===== src/rtl/router_pkg.sv =====
// Shared encodings and sizing for the 1x3 router control path.
package router_pkg;
  localparam int NUM_DEST = 3;
  localparam int ADDR_W   = 2;
  localparam logic [ADDR_W-1:0] INVALID_ADDR = 2'b11;

  typedef enum logic [2:0] {
    DECODE_ADDRESS     = 3'd0,
    LOAD_FIRST_DATA    = 3'd1,
    LOAD_DATA          = 3'd2,
    LOAD_PARITY        = 3'd3,
    FIFO_FULL_STATE    = 3'd4,
    LOAD_AFTER_FULL    = 3'd5,
    WAIT_TILL_EMPTY    = 3'd6,
    CHECK_PARITY_ERROR = 3'd7
  } state_t;

  // Per-port flag select; an out-of-range address reads as 0.
  function automatic logic sel_bit(logic [NUM_DEST-1:0] v, logic [ADDR_W-1:0] idx);
    sel_bit = 1'b0;
    for (int i = 0; i < NUM_DEST; i++)
      if (idx == ADDR_W'(i)) sel_bit = v[i];
  endfunction
endpackage


===== src/rtl/router_fsm_if.sv =====
// Handshake/status bundle between packet source, router_reg, FIFOs and router_fsm.
interface router_fsm_if;
  import router_pkg::*;

  logic                pkt_valid;
  logic [ADDR_W-1:0]   data_in;
  logic                fifo_full;
  logic [NUM_DEST-1:0] fifo_empty;
  logic [NUM_DEST-1:0] soft_reset;
  logic                parity_done;
  logic                low_packet_valid;

  logic detect_add, lfd_state, ld_state, laf_state, full_state;
  logic rst_int_reg, write_enb_reg, busy;

  modport master (
    output pkt_valid, data_in, fifo_full, fifo_empty, soft_reset,
           parity_done, low_packet_valid,
    input  detect_add, lfd_state, ld_state, laf_state, full_state,
           rst_int_reg, write_enb_reg, busy
  );

  modport slave (
    input  pkt_valid, data_in, fifo_full, fifo_empty, soft_reset,
           parity_done, low_packet_valid,
    output detect_add, lfd_state, ld_state, laf_state, full_state,
           rst_int_reg, write_enb_reg, busy
  );
endinterface


===== src/rtl/router_fsm.sv =====
// Moore control FSM for the 1x3 router: decodes the header, waits for the
// target FIFO, tracks back-pressure and honours per-port soft resets.
module router_fsm
  import router_pkg::*;
(
  input  logic       clock,
  input  logic       resetn,
  router_fsm_if.slave bus
);
  state_t            state_q, state_d;
  logic [ADDR_W-1:0] addr_q, addr_d;
  logic              sel_empty_hdr, sel_empty_q, sel_srst;

  always_ff @(posedge clock) begin
    if (!resetn) begin
      state_q <= DECODE_ADDRESS;
      addr_q  <= '0;
    end else begin
      state_q <= state_d;
      addr_q  <= addr_d;
    end
  end

  assign sel_empty_hdr = sel_bit(bus.fifo_empty, bus.data_in);
  assign sel_empty_q   = sel_bit(bus.fifo_empty, addr_q);
  assign sel_srst      = sel_bit(bus.soft_reset, addr_q);

  always_comb begin
    state_d = state_q;
    addr_d  = addr_q;
    if (state_q == DECODE_ADDRESS && bus.pkt_valid) addr_d = bus.data_in;

    unique case (state_q)
      DECODE_ADDRESS:
        if (bus.pkt_valid && bus.data_in != INVALID_ADDR)
          state_d = sel_empty_hdr ? LOAD_FIRST_DATA : WAIT_TILL_EMPTY;
      WAIT_TILL_EMPTY:
        if (sel_empty_q) state_d = LOAD_FIRST_DATA;
      LOAD_FIRST_DATA:
        state_d = LOAD_DATA;
      LOAD_DATA:
        if (bus.fifo_full)       state_d = FIFO_FULL_STATE;
        else if (!bus.pkt_valid) state_d = LOAD_PARITY;
      FIFO_FULL_STATE:
        if (!bus.fifo_full) state_d = LOAD_AFTER_FULL;
      LOAD_AFTER_FULL:
        if (bus.parity_done)           state_d = DECODE_ADDRESS;
        else if (bus.low_packet_valid) state_d = LOAD_PARITY;
        else                           state_d = LOAD_DATA;
      LOAD_PARITY:
        state_d = CHECK_PARITY_ERROR;
      CHECK_PARITY_ERROR:
        state_d = bus.fifo_full ? FIFO_FULL_STATE : DECODE_ADDRESS;
      default:
        state_d = DECODE_ADDRESS;
    endcase

    // A read timeout on the selected port abandons the packet from any state.
    if (state_q != DECODE_ADDRESS && sel_srst) state_d = DECODE_ADDRESS;
  end

  assign bus.detect_add    = (state_q == DECODE_ADDRESS);
  assign bus.lfd_state     = (state_q == LOAD_FIRST_DATA);
  assign bus.ld_state      = (state_q == LOAD_DATA);
  assign bus.laf_state     = (state_q == LOAD_AFTER_FULL);
  assign bus.full_state    = (state_q == FIFO_FULL_STATE);
  assign bus.rst_int_reg   = (state_q == CHECK_PARITY_ERROR);
  assign bus.write_enb_reg = (state_q == LOAD_DATA) || (state_q == LOAD_PARITY) ||
                             (state_q == LOAD_AFTER_FULL);
  assign bus.busy          = !((state_q == DECODE_ADDRESS) || (state_q == LOAD_DATA));
endmodule


===== src/flat_wrapper.sv =====
// flat-port wrapper written by rule: the top's interface ports become plain ports
module router_fsm_flat import router_pkg::*;
  (clock, resetn, bus_pkt_valid, bus_data_in, bus_fifo_full, bus_fifo_empty, bus_soft_reset, bus_parity_done, bus_low_packet_valid, bus_detect_add, bus_lfd_state, bus_ld_state, bus_laf_state, bus_full_state, bus_rst_int_reg, bus_write_enb_reg, bus_busy);
  router_fsm_if bus_i ();
  input  logic clock;
  input  logic resetn;
  input wire logic [$bits(bus_i.pkt_valid)-1:0] bus_pkt_valid;
  input wire logic [$bits(bus_i.data_in)-1:0] bus_data_in;
  input wire logic [$bits(bus_i.fifo_full)-1:0] bus_fifo_full;
  input wire logic [$bits(bus_i.fifo_empty)-1:0] bus_fifo_empty;
  input wire logic [$bits(bus_i.soft_reset)-1:0] bus_soft_reset;
  input wire logic [$bits(bus_i.parity_done)-1:0] bus_parity_done;
  input wire logic [$bits(bus_i.low_packet_valid)-1:0] bus_low_packet_valid;
  output wire logic [$bits(bus_i.detect_add)-1:0] bus_detect_add;
  output wire logic [$bits(bus_i.lfd_state)-1:0] bus_lfd_state;
  output wire logic [$bits(bus_i.ld_state)-1:0] bus_ld_state;
  output wire logic [$bits(bus_i.laf_state)-1:0] bus_laf_state;
  output wire logic [$bits(bus_i.full_state)-1:0] bus_full_state;
  output wire logic [$bits(bus_i.rst_int_reg)-1:0] bus_rst_int_reg;
  output wire logic [$bits(bus_i.write_enb_reg)-1:0] bus_write_enb_reg;
  output wire logic [$bits(bus_i.busy)-1:0] bus_busy;
  assign bus_i.pkt_valid = bus_pkt_valid;
  assign bus_i.data_in = bus_data_in;
  assign bus_i.fifo_full = bus_fifo_full;
  assign bus_i.fifo_empty = bus_fifo_empty;
  assign bus_i.soft_reset = bus_soft_reset;
  assign bus_i.parity_done = bus_parity_done;
  assign bus_i.low_packet_valid = bus_low_packet_valid;
  assign bus_detect_add = bus_i.detect_add;
  assign bus_lfd_state = bus_i.lfd_state;
  assign bus_ld_state = bus_i.ld_state;
  assign bus_laf_state = bus_i.laf_state;
  assign bus_full_state = bus_i.full_state;
  assign bus_rst_int_reg = bus_i.rst_int_reg;
  assign bus_write_enb_reg = bus_i.write_enb_reg;
  assign bus_busy = bus_i.busy;
  router_fsm u_core (.clock(clock), .resetn(resetn), .bus(bus_i));
endmodule

===== config.mk =====
export PLATFORM = asap7
export DESIGN_NAME = router_fsm_flat
export DESIGN_NICKNAME = d
export VERILOG_FILES = /design/src/rtl/router_pkg.sv /design/src/rtl/router_fsm_if.sv /design/src/rtl/router_fsm.sv /design/src/flat_wrapper.sv
export SDC_FILE = /design/constraint.sdc
export NUM_CORES = 1
export LEC_CHECK = 0
export BUFFER_PORTS_ARGS = -buffer_cell BUFx2_ASAP7_75t_R
export CORE_AREA = 1.2 1.2 5.3 5.5
export CORNER = TC
export CTS_CLUSTER_SIZE = 14
export DETAILED_ROUTE_END_ITERATION = 12
export DIE_AREA = 0 0 6.5 6.7
export PLACE_DENSITY = 0.8
export SLEW_MARGIN = 20
export SYNTH_ARGS = -nofsm -noshare
export SYNTH_HDL_FRONTEND = slang
export SYNTH_SLANG_ARGS = --single-unit

===== constraint.sdc =====
# times in ps, capacitances in fF
create_clock -name clock -period 320 [get_ports clock]
set_clock_uncertainty 20 [all_clocks]
set_input_delay 48 -clock clock [delete_from_list [all_inputs] [get_ports clock]]
set_output_delay 48 -clock clock [all_outputs]
set_load 1 [all_outputs]

==> After elaboration in Yosys (flattened, before gate mapping) <==
Cells that the tools add are included.
W data, S select, Z words.
{ "word_totals": {"reg_bits": 5, "input_bits": 14, "output_inout_bits": 8, "wordCells": 51} }
{ "op_classes": {"muxes": 19, "n_reduce_logical": 13, "eq_ne": 16, "bitwise": 1} }
{ "op_table": {"columns": ["cell", "count"], "rows": [
  ["$mux W3", 8],
  ["$pmux W3 S8", 1],
  ["$eq A3 B3 Y1 const B", 4],
  ["$mux W1", 10],
  ["$eq A3 B2 Y1 const B", 2],
  ["$eq A2 B1 Y1 const B", 2],
  ["$eq A2 B2 Y1 const B", 2],
  ["$logic_not A2 Y1", 2],
  ["$ne A2 B1 Y1 const B", 2],
  ["$ne A2 B2 Y1 const B", 2],
  ["$reduce_and A4 Y1", 1],
  ["$eq A3 B1 Y1 const B", 1],
  ["$logic_and A1 B1 Y1", 3],
  ["$logic_not A3 Y1", 1],
  ["$logic_or A1 B1 Y1", 3],
  ["$ne A3 B3 Y1 const B", 1],
  ["$reduce_bool A3 Y1", 1],
  ["$reduce_or A2 Y1", 1],
  ["$logic_not A1 Y1", 1],
  ["$not A1 Y1", 1]
]} }

==> Depth between registers and ports, before layout <==
Gate-level depths: netlist (run 1).
{ "depth": {"ltp_word": 7, "mapped_depth": 6, "ltp_nobuf": 5} }

==> Worst setup path after synthesis (run 1) <==
Ideal clock, no wire load.
{ "synth_path": {"kind": "reg-to-reg", "start": "register u_core.state_q[2]", "end": "register u_core.state_q[1]", "setup_slack_ps": 77.1, "path_stages_with_launch": 6, "n_path_buf": 0, "required_time_ps": 279.8, "arrival_ps": 202.7, "setup_ps": 20.2, "synth_period_minus_slack_ps": 242.9, "cell_sequence": "DFFHQNx1 > INVx1 > OR5x2 > NAND2x1 > OR4x1 > AND3x2"} }
{ "synth_between": {"elab_chain_len": 3, "elab_cells_between_ends": 17, "cone_classes": "11 x eq/ne; 1 x mux; 5 x reduce/logical"} }
{ "synth_lines": {"columns": ["element", "line_no", "source"], "rows": [
  ["start, declared", "router_fsm.sv:10", "state_t state_q, state_d;"],
  ["start signal, assigned", "router_fsm.sv:19", "state_q <= state_d;"],
  ["$eq A3 B2 Y1, or another cell as far along", "router_fsm.sv:33", "unique case (state_q)"],
  ["$ne A3 B3 Y1 (no line), or another cell as far along", null, null],
  ["$reduce_and A4 Y1 (no line) or $reduce_or A2 Y1 (tied branches)", null, null]
]} }
Several ways; a longest one is shown, not always the timed one.
A chain may end at the register's enable or synchronous reset.

==> Final worst setup path (run 1) <==
{ "layout_path": {"start": "register u_core.state_q[1]", "end": "output port bus_write_enb_reg"} }
{ "layout_between": {"elab_chain_len": 3, "elab_cells_between_ends": 5, "cone_classes": "3 x eq/ne; 2 x reduce/logical"} }
{ "layout_lines": {"columns": ["element", "line_no", "source"], "rows": [
  ["$eq A3 B2 Y1", "router_fsm.sv:68", "assign bus.write_enb_reg = (state_q == LOAD_DATA) || (state_q == LOAD_PARITY) ||"],
  ["$logic_or A1 B1 Y1", "router_fsm.sv:68", null],
  ["$logic_or A1 B1 Y1 *", "router_fsm.sv:68", null],
  ["end, declared", "flat_wrapper.sv:20", "output wire logic [$bits(bus_i.write_enb_reg)-1:0] bus_write_enb_reg;"]
]} }
Mark *: on every way between the ends. The rest lies on a longest branch, timed or not.

==> results of run 1 <==
[per-stage QoR]
step / hold slack [ps] / power, µW
2_1_floorplan: 45.4 / 169
3_3_place_gp: 68.6 / 178
3_5_place_dp: 68.8 / 180
4_1_cts: 29.2 / 200
5_1_grt: 29.2 / 209
6_report: 29.9 / 200
[registers in the layout, indices dropped and copies added (netlist names)]
signal,count
u_core.addr_q,2
u_core.state_q,3
[path summary, 6_finish.rpt]
check / end / from / slack, ps / cells after the start
worst min register to register: u_core.state_q[1]$_SDFFE_PP0P_ / u_core.addr_q[1]$_SDFFE_PN0P_ / 77 / 3
worst min-delay path: u_core.addr_q[1]$_SDFFE_PN0P_ / bus_data_in[1] / 30 / 2
worst max-delay path: bus_write_enb_reg / u_core.state_q[1]$_SDFFE_PP0P_ / 35 / 4
worst max register to register: u_core.state_q[2]$_SDFFE_PP0P_ / u_core.state_q[1]$_SDFFE_PP0P_ / 68 / 5
[metal layers]
layer	vias up	part of all wire [%]
M7	-	0
M6	0	0
M5	0	16
M4	21	7.1
M3	57	45
M2	327	31
M1	288	-
[area by class of cell]
type | instances | share of cell area, %
multi-input cells | 48 | 49.0
inverters | 13 | 5.92
clock buffers | 4 | 3.03
well taps | 30 | 9.10
flip-flops and latches | 5 | 15.2
repair buffers | 23 | 17.8
[cell usage after synthesis]
cell type,n
AND3x2,3
NOR2x1,1
AND4x2,1
MAJx2,1
AND2x2,4
AOI21x1,2
BUFx6f,4
AO21x1,6
AND3x1,6
OR4x1,2
OR2x2,1
OA21x2,2
NAND2x1,6
OAI21x1,1
AND5x1,1
OA211x2,5
OR5x2,1
INVx1,13
DFFHQNx1,5
AO32x1,1
OR3x1,4
[power groups by stage]
stage                     Combinational (µW)  Sequential [µW]  Clock [µW]
after floorplan                          129             39.3           0
after global placement                   135             43.3           0
after detailed placement                 136             43.3           0
after CTS                                137             42.7        20.5
after global routing                     144             43.5        21.4
final                                    137             42.8        20.1
[kinds of logic (layout without fill, tap and decap cells)]
family	Yosys count	after routing
AND/OR/NAND/NOR	30	30
AO/OA/AOI/OAI	17	17
buffers and inverters	17	40
flip-flops	5	5
adder cells (fa/ha/maj)	1	1
[worst register-to-register path: stages, from the launching register on]
cell      delay (ps)
DFFHQNx1          78
INVx1             31
AND3x1            23
OA211x2           39
OR4x1             40
AND3x2            18
==> metrics.txt, run 1 <==
power density cells=20800 nW/µm²; final setup vio count=0; Post-CTS Resized=0; GRT M4 Usage=0.582%; number of DRC markers in iteration 0=5; I/O pin count=22; Crit. End Element=output port; vias in the first global route=713; DRC viols=0; CTS max path bufs=2; compound-cell area share of the yosys netlist=24.3%; grt ovf=0; Post-Synthesis Mean Instance Area=0.105 µm²; TritonCTS clock tree=built; DRT M2 WL=47 µm; Worst path slowest cell=DFFHQNx1; I/O Buffers=21; Peak VDD IR=6.41 mV; largest net degree at the start of global routing=12; antenna-violating nets left=0; worst stage delay on the critical path=78 ps; Period minus WS final=285 ps; Final nets=108; M4 wire length=11 µm; crit-path leading delay family=flip-flops; sw frac=40.9%; Clock Sinks=5; final non-filler cell area=9.61 µm²; Die Ht=6.70 µm; Syn Nets=84; kind of critical path=reg2out; sequential share of the synthesized area=19.9%; final count of pins violating max slew=0; Least-Margin Pin Slew=67.2 ps; area of the multi-input gates=4.71 µm²; wire length per cell=1.25 µm; fin crit share=88.9%; Die Area=43.6 µm²; post-synthesis xor/xnor area fraction=0%; first-pass GRT wire length=257 µm; Comb power frac=68.5%; GR peak layer=M3; final wirelength=154 µm; drt pass-1 iters=2; GR Util M2=8.45%; share of cells above drive strength 1=48.4%; worst-skew pair later-pin latency=36 ps; Sum Neg Setup Slack=0 ps; CTS clock-pin slew for the worst setup and hold paths=13 ps; CP bufs+invs=2; Max-slew headroom=79.0%; mapped cell area=7.32 µm²; Clk pwr share=10.1%; CP Cell Sequence=INVx1 -> AND2x2 -> OR2x2 -> BUFx2; final-report hold violation count=0; area share of and/or/nand/nor cells after synthesis=38.2%; Worst EP required=252 ps; Cell Rows=15; adder-cell share of the synthesized area=1.79%; status=complete, no violations; worst-path maximum fanout=10; Cell Int Power=118 µW; Die Wd=6.50 µm; max capacitance violation total=0; worst setup margin=35.5 ps; root buffer cell=BUFx2; Hold WC Path Type=in2reg; most frequent cells in the layout=BUFx2, INVx1, AND3x1, NAND2x1, AO21x1; synth warn=1; Pleak=0.00786 µW; Clock H-tree levels=1; Yosys top cell by area=DFFHQNx1; FMAX=3510 MHz; placed inst area=9.32 µm²; main area contributors after synthesis=DFFHQNx1, BUFx6f, OA211x2, INVx1, AND3x1; RePlAce Congestion=0.493; largest family of logic cells by synthesized area=simple AND/OR/NAND/NOR gates; TritonCTS Buffers=3; Reg power frac=21.4%; Core ar.=16.4 µm²; Layout Cells excl Fill=123; Layout area overhead=31.3%; Fill cells=107; flop and latch count out of synthesis=5; # hold bufs at CTS=0; Synth top area share=19.9%; Cells after Synth=70; CP Launch Type=flop; crit path DAT=217 ps; detailed-route via count=693; Inst Count DP=119; Detail Placement HPWL=134 µm; commonest non-fill, non-tap cell in the layout=BUFx2; Core Util, Final=58.6%; Total GRT Usage=4.78%; sequential cell area=1.46 µm²; unrepaired setup endpoints after global routing=false; pre-CTS WS=65.2 ps; DR WL M3=70 µm; post-CTS setup buffer count=0; # diodes=0; Starting Density=44.6%; grt M3 use=9.22%; Psw=81.6 µW; post-synth cell types=21; vias per cell=5.63
Note: power is estimated with default switching activity, not from simulation.
==> run 2, diff against run 1 <==
--- a/config.mk
+++ b/config.mk
@@ -5,13 +5,14 @@
 export SDC_FILE = /design/constraint.sdc
 export NUM_CORES = 1
 export LEC_CHECK = 0
+export ABC_AREA = 1
 export BUFFER_PORTS_ARGS = -buffer_cell BUFx2_ASAP7_75t_R
-export CORE_AREA = 1.2 1.2 5.3 5.5
+export CORE_MARGIN = 1.2
+export CORE_UTILIZATION = 52
 export CORNER = TC
 export CTS_CLUSTER_SIZE = 14
 export DETAILED_ROUTE_END_ITERATION = 12
-export DIE_AREA = 0 0 6.5 6.7
-export PLACE_DENSITY = 0.8
+export PLACE_DENSITY = 0.86
 export SLEW_MARGIN = 20
 export SYNTH_ARGS = -nofsm -noshare
 export SYNTH_HDL_FRONTEND = slang
==> run 2 against run 1 <==
Against the previous run: first-iteration DRC count is 20% lower; combinational power is 5% higher; utilization is 12 points higher; sequential cell count stayed put; synthesized area is 41% higher; register-to-register slack worse by 12 ps; critical path depth stayed put; clock-buffer cell count stayed put; power is 7.8% higher; sequential power is 19% higher; fmax is 4.7% lower; critical endpoint unchanged; largest power group unchanged.
==> metrics.txt, run 2 <==
status=complete, no violations; Starting Density=58.3% (+14 points); grt ovf=0 (unchanged); M4 wire length=22 µm (+100%); # hold bufs at CTS=0 (unchanged); detailed-route via count=822 (+19%); TritonCTS Buffers=3 (unchanged); Worst path slowest cell=DFFHQNx2; Post-synth top cells=NAND2x1, NOR2x1, OAI21x1, INVx1; vias per cell=5.79 (+2.7%); RePlAce Congestion=0.511 (+3.6%); vias in the first global route=827 (+16%); CTS clock-pin slew for the worst setup and hold paths=13 ps (about the same); # diodes=0 (unchanged); drt pass-1 iters=2 (unchanged); unrepaired setup endpoints after global routing=false; Hold WC Path Type=in2reg; max capacitance violation total=0 (unchanged); DRT M2 WL=69 µm (+47%); Period minus WS final=299 ps (+14.1 ps); crit path DAT=231 ps (+14 ps); pre-CTS WS=48.6 ps (-16.6 ps); Die Wd=6.86 µm (+5.5%); Final nets=127 (+18%); fin crit share=93.3% (+4.4 points); Cells after Synth=89 (+27%); Regs by FF count=u_core.state_q (3), u_core.addr_q (2); Die Ht=6.86 µm (+2.3%); I/O pin count=22 (unchanged); Core ar.=17.7 µm² (+8.0%); worst setup margin=21.3 ps (-14.1 ps); final non-filler cell area=12.6 µm² (+31%); Core Util, Final=70.9% (+12 points); Least-Margin Pin Slew=99.5 ps (+32.3 ps); post-synth cell types=20 (-4.8%); synth warn=1 (unchanged); CP Cell Sequence=INVx1 -> AND3x1 -> AO21x1 -> BUFx2; Cell Rows=15 (unchanged); Synth async-reset ratio=0% (unchanged); I/O Buffers=21 (unchanged); commonest non-fill, non-tap cell in the layout=BUFx2; Detail Placement HPWL=175 µm (+31%); Clock H-tree levels=1 (unchanged); power density cells=17100 nW/µm² (-18%); mapped cell area=10.3 µm² (+41%); final-report hold violation count=0 (unchanged); CP Launch Type=flop; placed inst area=12.3 µm² (+32%); CTS max path bufs=2 (unchanged); main area contributors after synthesis=NAND2x1, DFFHQNx1, NAND3x1, OAI21x1, NOR2x1; kind of critical path=reg2out; Die Area=47.0 µm² (+7.9%); wire length per cell=1.39 µm (+11%); Post-Synthesis Mean Instance Area=0.116 µm² (+11%); Yosys top cell by area=NAND2x1; Syn Nets=103 (+23%); Biggest register=u_core.state_q; Sum Neg Setup Slack=0 ps (unchanged); worst stage delay on the critical path=87 ps (+9 ps); most frequent cells in the layout=BUFx2, NAND2x1, NOR2x1, OAI21x1, INVx1; Fill cells=101 (-5.6%); top-count cell post-synth=NAND2x1; sequential share of the synthesized area=14.1% (-5.8 points); Crit. End Element=output port; Max-slew headroom=68.9% (-10 points); max reg flops=3 (unchanged); flop and latch count out of synthesis=5 (unchanged); share of cells above drive strength 1=37.5% (-11 points); worst-path maximum fanout=9 (-1); first-pass GRT wire length=346 µm (+35%); largest net degree at the start of global routing=10 (-2); Synth top area share=16.9% (-3.0 points); Clock Sinks=5 (unchanged); antenna-violating nets left=0 (unchanged); TritonCTS clock tree=built; Top FF cell, synth=DFFHQNx1; final setup vio count=0 (unchanged); DRC viols=0 (unchanged); FMAX=3350 MHz (-4.7%); Total GRT Usage=5.67% (+0.89 points); final count of pins violating max slew=0 (unchanged); number of DRC markers in iteration 0=4 (-1); Layout area overhead=21.7%; worst-skew pair later-pin latency=36 ps (about the same); Pleak=0.00954 µW (+21%); Worst EP required=252 ps (about the same); Peak VDD IR=4.90 mV (-24%); DR WL M3=96 µm (+37%); root buffer cell=BUFx2; final wirelength=197 µm (+28%)
## run 2: cell types whose count changed in the layout (fill, tap and decap cells not counted), moves of 4 or more
cell / previous run / this run
OAI21x1: 1 / 8
NAND3x1: 0 / 6
NOR2x2: 0 / 4
NAND2x1: 6 / 20
INVx1: 13 / 7
NOR3x1: 0 / 4
NOR2x1: 1 / 8
AO21x1: 6 / 1
OR3x1: 4 / 0
## run 2: cells by family after synthesis
logic type / after synthesis / synth area share [%]
simple gates: 54 / 56.5
compound gates: 17 / 19.2
buf+inv: 13 / 10.2
flops: 5 / 14.1
## run 2: final timing paths
kind	start	cells past startpoint	endpoint	slack [ps]
max reg2reg	u_core.state_q[1]$_SDFFE_PP0P_	6	u_core.state_q[0]$_SDFFE_PP0P_	56
min reg2reg	u_core.addr_q[0]$_SDFFE_PN0P_	2	u_core.addr_q[0]$_SDFFE_PN0P_	66
max	u_core.state_q[0]$_SDFFE_PP0P_	4	bus_write_enb_reg	21
min	resetn	3	u_core.state_q[1]$_SDFFE_PP0P_	23
## run 2: repair_timing
item,CTS,global route
endpoints found under the hold margin,0,0
setup buffers,0,0
gates resized for setup,0,1
setup endpoints to repair,0,1
## run 2: cell type report
class	count	area, µm²	area share (%)
multi-input cells	71	7.81	62.2
repair buffers	22	1.62	12.9
flip-flops and latches	5	1.47	11.7
well taps	30	0.875	6.96
inverters	10	0.496	3.94
clock buffers	4	0.292	2.32
## run 2: report_power, final
part | internal [µW] | switching [µW]
Combinational | 56.6 | 87.3
Sequential | 31.8 | 18.9
Clock | 12.5 | 8.03
## run 2: through the flow
step | total power (µW) | std cells | hold slack (ps)
final | 215 | 142 | 23.3
after global routing | 226 | 142 | 23.5
after CTS | 216 | 142 | 23.0
after detailed placement | 195 | 138 | 63.1
after global placement | 193 | 138 | 62.4
after floorplan | 182 | 89 | 37.4
## run 2: critical path, delay by kind of cell (launching register included)
family,cells,cell delay [ps]
buffers and inverters,2,55
AO/OA/AOI/OAI,1,17
AND/OR/NAND/NOR,1,34
flip-flops,1,87
## run 2: routing by layer
layer  up-vias  GRT usage [%]  part of all wire (%)
M1         337              -                     -
M2         428           11.2                    35
M3          44           11.0                    49
M4          13           3.34                    11
M5           0           2.19                   4.6
M6           0              0                     0
M7           -              0                     0
==> run 3, diff against run 2 <==
--- a/config.mk
+++ b/config.mk
@@ -8,11 +8,12 @@
 export ABC_AREA = 1
 export BUFFER_PORTS_ARGS = -buffer_cell BUFx2_ASAP7_75t_R
 export CORE_MARGIN = 1.2
-export CORE_UTILIZATION = 52
+export CORE_UTILIZATION = 56
 export CORNER = TC
 export CTS_CLUSTER_SIZE = 14
 export DETAILED_ROUTE_END_ITERATION = 12
-export PLACE_DENSITY = 0.86
+export PLACE_DENSITY = 0.91
+export SETUP_SLACK_MARGIN = 15.0
 export SLEW_MARGIN = 20
 export SYNTH_ARGS = -nofsm -noshare
 export SYNTH_HDL_FRONTEND = slang
==> constraint.sdc (replaced) <==
# times in ps, capacitances in fF
create_clock -name clock -period 380 [get_ports clock]
set_clock_uncertainty 20 [all_clocks]
set_input_delay 57 -clock clock [delete_from_list [all_inputs] [get_ports clock]]
set_output_delay 57 -clock clock [all_outputs]
set_load 1 [all_outputs]
==> run 3 against run 2 <==
Against the previous run: power down 16%; setup slack gained 37 ps; die area fell by 4.7%; hold slack gained 8.6 ps; non-clock buffer count fell by 1; critical path depth unchanged; via count fell by 5.0%; final cell count fell by 0.70%; sequential cell count stayed put; global-route usage grew 0.71 points; wire length is 4.6% higher.
==> metrics.txt, run 3 (synthesized netlist as in run 2, its figures left out) <==
Hold Worst Slack=31.9 ps (+8.59 ps); crit path DAT=244 ps (+14 ps); Fill cells=103 (+2.0%); final count of pins violating max slew=0 (unchanged); Die Wd=6.69 µm (-2.4%); Sum Neg Setup Slack=0 ps (unchanged); path depth of the worst reg2reg path=6 (unchanged); Final nets=126 (-0.79%); total power=181 µW (-16%); worst stage delay on the critical path=92 ps (+6 ps); Core Util, Final=73.1% (+2.1 points); max reg flops=3 (unchanged); Max-slew headroom=64.2% (-4.7 points); status=complete, no violations; unrepaired setup endpoints after global routing=false; Hold Path End=u_core.state_q[1]$_SDFFE_PP0P_; Total GRT Usage=6.38% (+0.71 points); Core ar.=17.1 µm² (-3.7%); CTS max path bufs=2 (unchanged); Worst path slowest cell=DFFHQNx1; commonest non-fill, non-tap cell in the layout=BUFx2; CP Launch Type=flop; antenna-violating nets left=0 (unchanged); grt ovf=0 (unchanged); final-report hold violation count=0 (unchanged); FMAX=3110 MHz; TritonCTS Buffers=3 (unchanged); Cell Rows=15 (unchanged); Post-CTS Resized=0 (unchanged); Die Ht=6.69 µm (-2.4%); CP Cell Sequence=INVx1 -> AND3x1 -> AO21x1 -> BUFx2; vias in the first global route=828 (+0.12%); reg2reg setup slack=112 ps (+56 ps); Clock H-tree levels=1 (unchanged); Worst Min Path Start=resetn; max capacitance violation total=0 (unchanged); Layout area overhead=20.8%; DRC viols=0 (unchanged); vias per cell=5.54 (-4.3%); area of the multi-input gates=7.81 µm² (unchanged); most frequent cells in the layout=BUFx2, NAND2x1, NOR2x1, OAI21x1, INVx1; power density cells=14500 nW/µm² (-15%); final wirelength=206 µm (+4.6%); # diodes=0 (unchanged); Detail Placement HPWL=183 µm (+4.6%); Worst EP required=303 ps (+51 ps); Peak VDD IR=3.70 mV (-25%); first-pass GRT wire length=347 µm (+0.29%); worst-path maximum fanout=9 (unchanged); Regs by FF count=u_core.state_q (3), u_core.addr_q (2); # hold bufs at CTS=0 (unchanged); Starting Density=60.5% (+2.2 points); CTS clock-pin slew for the worst setup and hold paths=14 ps (about the same); WHS Path Cells=3 (unchanged); drt pass-1 iters=3 (+1); root buffer cell=BUFx2; worst setup margin=58.6 ps (+37.3 ps); Hold WC Path Type=in2reg; Crit. End Element=output port; Period minus WS final=321 ps; fin crit share=84.6%; worst r2r dst=u_core.state_q[0]$_SDFFE_PP0P_; RePlAce Congestion=0.472 (-7.7%); number of DRC markers in iteration 0=5 (+1); post-CTS setup buffer count=0 (unchanged); worst-skew pair later-pin latency=36 ps (about the same); sequential cell area=1.46 µm² (-0.99%); I/O Buffers=21 (unchanged); Die Area=44.8 µm² (-4.7%); share of cells above drive strength 1=36.0% (-1.5 points); TritonCTS clock tree=built; Least-Margin Pin Slew=115 ps (+15.2 ps); Clock Sinks=5 (unchanged); pre-CTS WS=99.7 ps (+51.0 ps); Pleak=0.00932 µW (-2.2%); Biggest register=u_core.state_q; kind of critical path=reg2out; final setup vio count=0 (unchanged); wire length per cell=1.46 µm (+5.3%); Worst R2R Start=u_core.state_q[2]$_SDFFE_PP0P_; detailed-route via count=781 (-5.0%); largest net degree at the start of global routing=11 (+1); I/O pin count=22 (unchanged)
-- run 3: changes by cell type in the layout (fill, tap and decap cells not counted) --
cell      delta
BUFx3        -1
DFFHQNx1     +1
DFFHQNx2     -1
-- run 3: worst max-delay path: cells and delay by family (launching register included) --
family / cells / cell delay, ps
AO/OA/AOI/OAI: 1 / 17
buffers and inverters: 2 / 62
flip-flops: 1 / 92
AND/OR/NAND/NOR: 1 / 36
-- run 3: worst max path at each step --
stage	startpoint	end	slack [ps]	depth (start not counted)
after floorplan	u_core.state_q[0]$_SDFFE_PP0P_	bus_write_enb_reg	150	4
after global placement	u_core.state_q[0]$_SDFFE_PP0P_	bus_write_enb_reg	103	4
after detailed placement	u_core.state_q[0]$_SDFFE_PP0P_	bus_write_enb_reg	100	4
after CTS	u_core.state_q[0]$_SDFFE_PP0P_	bus_write_enb_reg	59	4
after global routing	u_core.state_q[0]$_SDFFE_PP0P_	bus_write_enb_reg	49	4
final	u_core.state_q[0]$_SDFFE_PP0P_	bus_write_enb_reg	59	4
-- run 3: through the flow --
| stage | instances | area, µm² |
|---|---|---|
| 2_1_floorplan | 89 | 10.3 |
| 3_3_place_gp | 137 | 12.2 |
| 3_5_place_dp | 137 | 12.2 |
| 4_1_cts | 141 | 12.5 |
| 5_1_grt | 141 | 12.5 |
| 6_report | 141 | 12.5 |
-- run 3: routing by layer --
layer  wire (µm)  up-vias  global-route usage [%]
M7             0        -                       0
M6             0        0                       0
M2            75      404                    11.7
M4            17       12                    3.49
M1             -      335                       -
M5            12        0                    2.89
M3           101       30                    13.2
-- run 3: layout make-up --
| class | instances | share of cell area, % |
|---|---|---|
| Timing Repair Buffer | 21 | 12.3 |
| Inverter | 10 | 3.98 |
| Sequential cell | 5 | 11.7 |
| Tap cell | 30 | 7.02 |
| Multi-Input combinational cell | 71 | 62.7 |
| Clock buffer | 4 | 2.34 |
-- run 3: power breakdown --
group          internal, µW  switching (µW)
combinational          46.9            72.6
sequential             26.3            16.9
clock                  10.5            7.16
total                  83.8            96.7
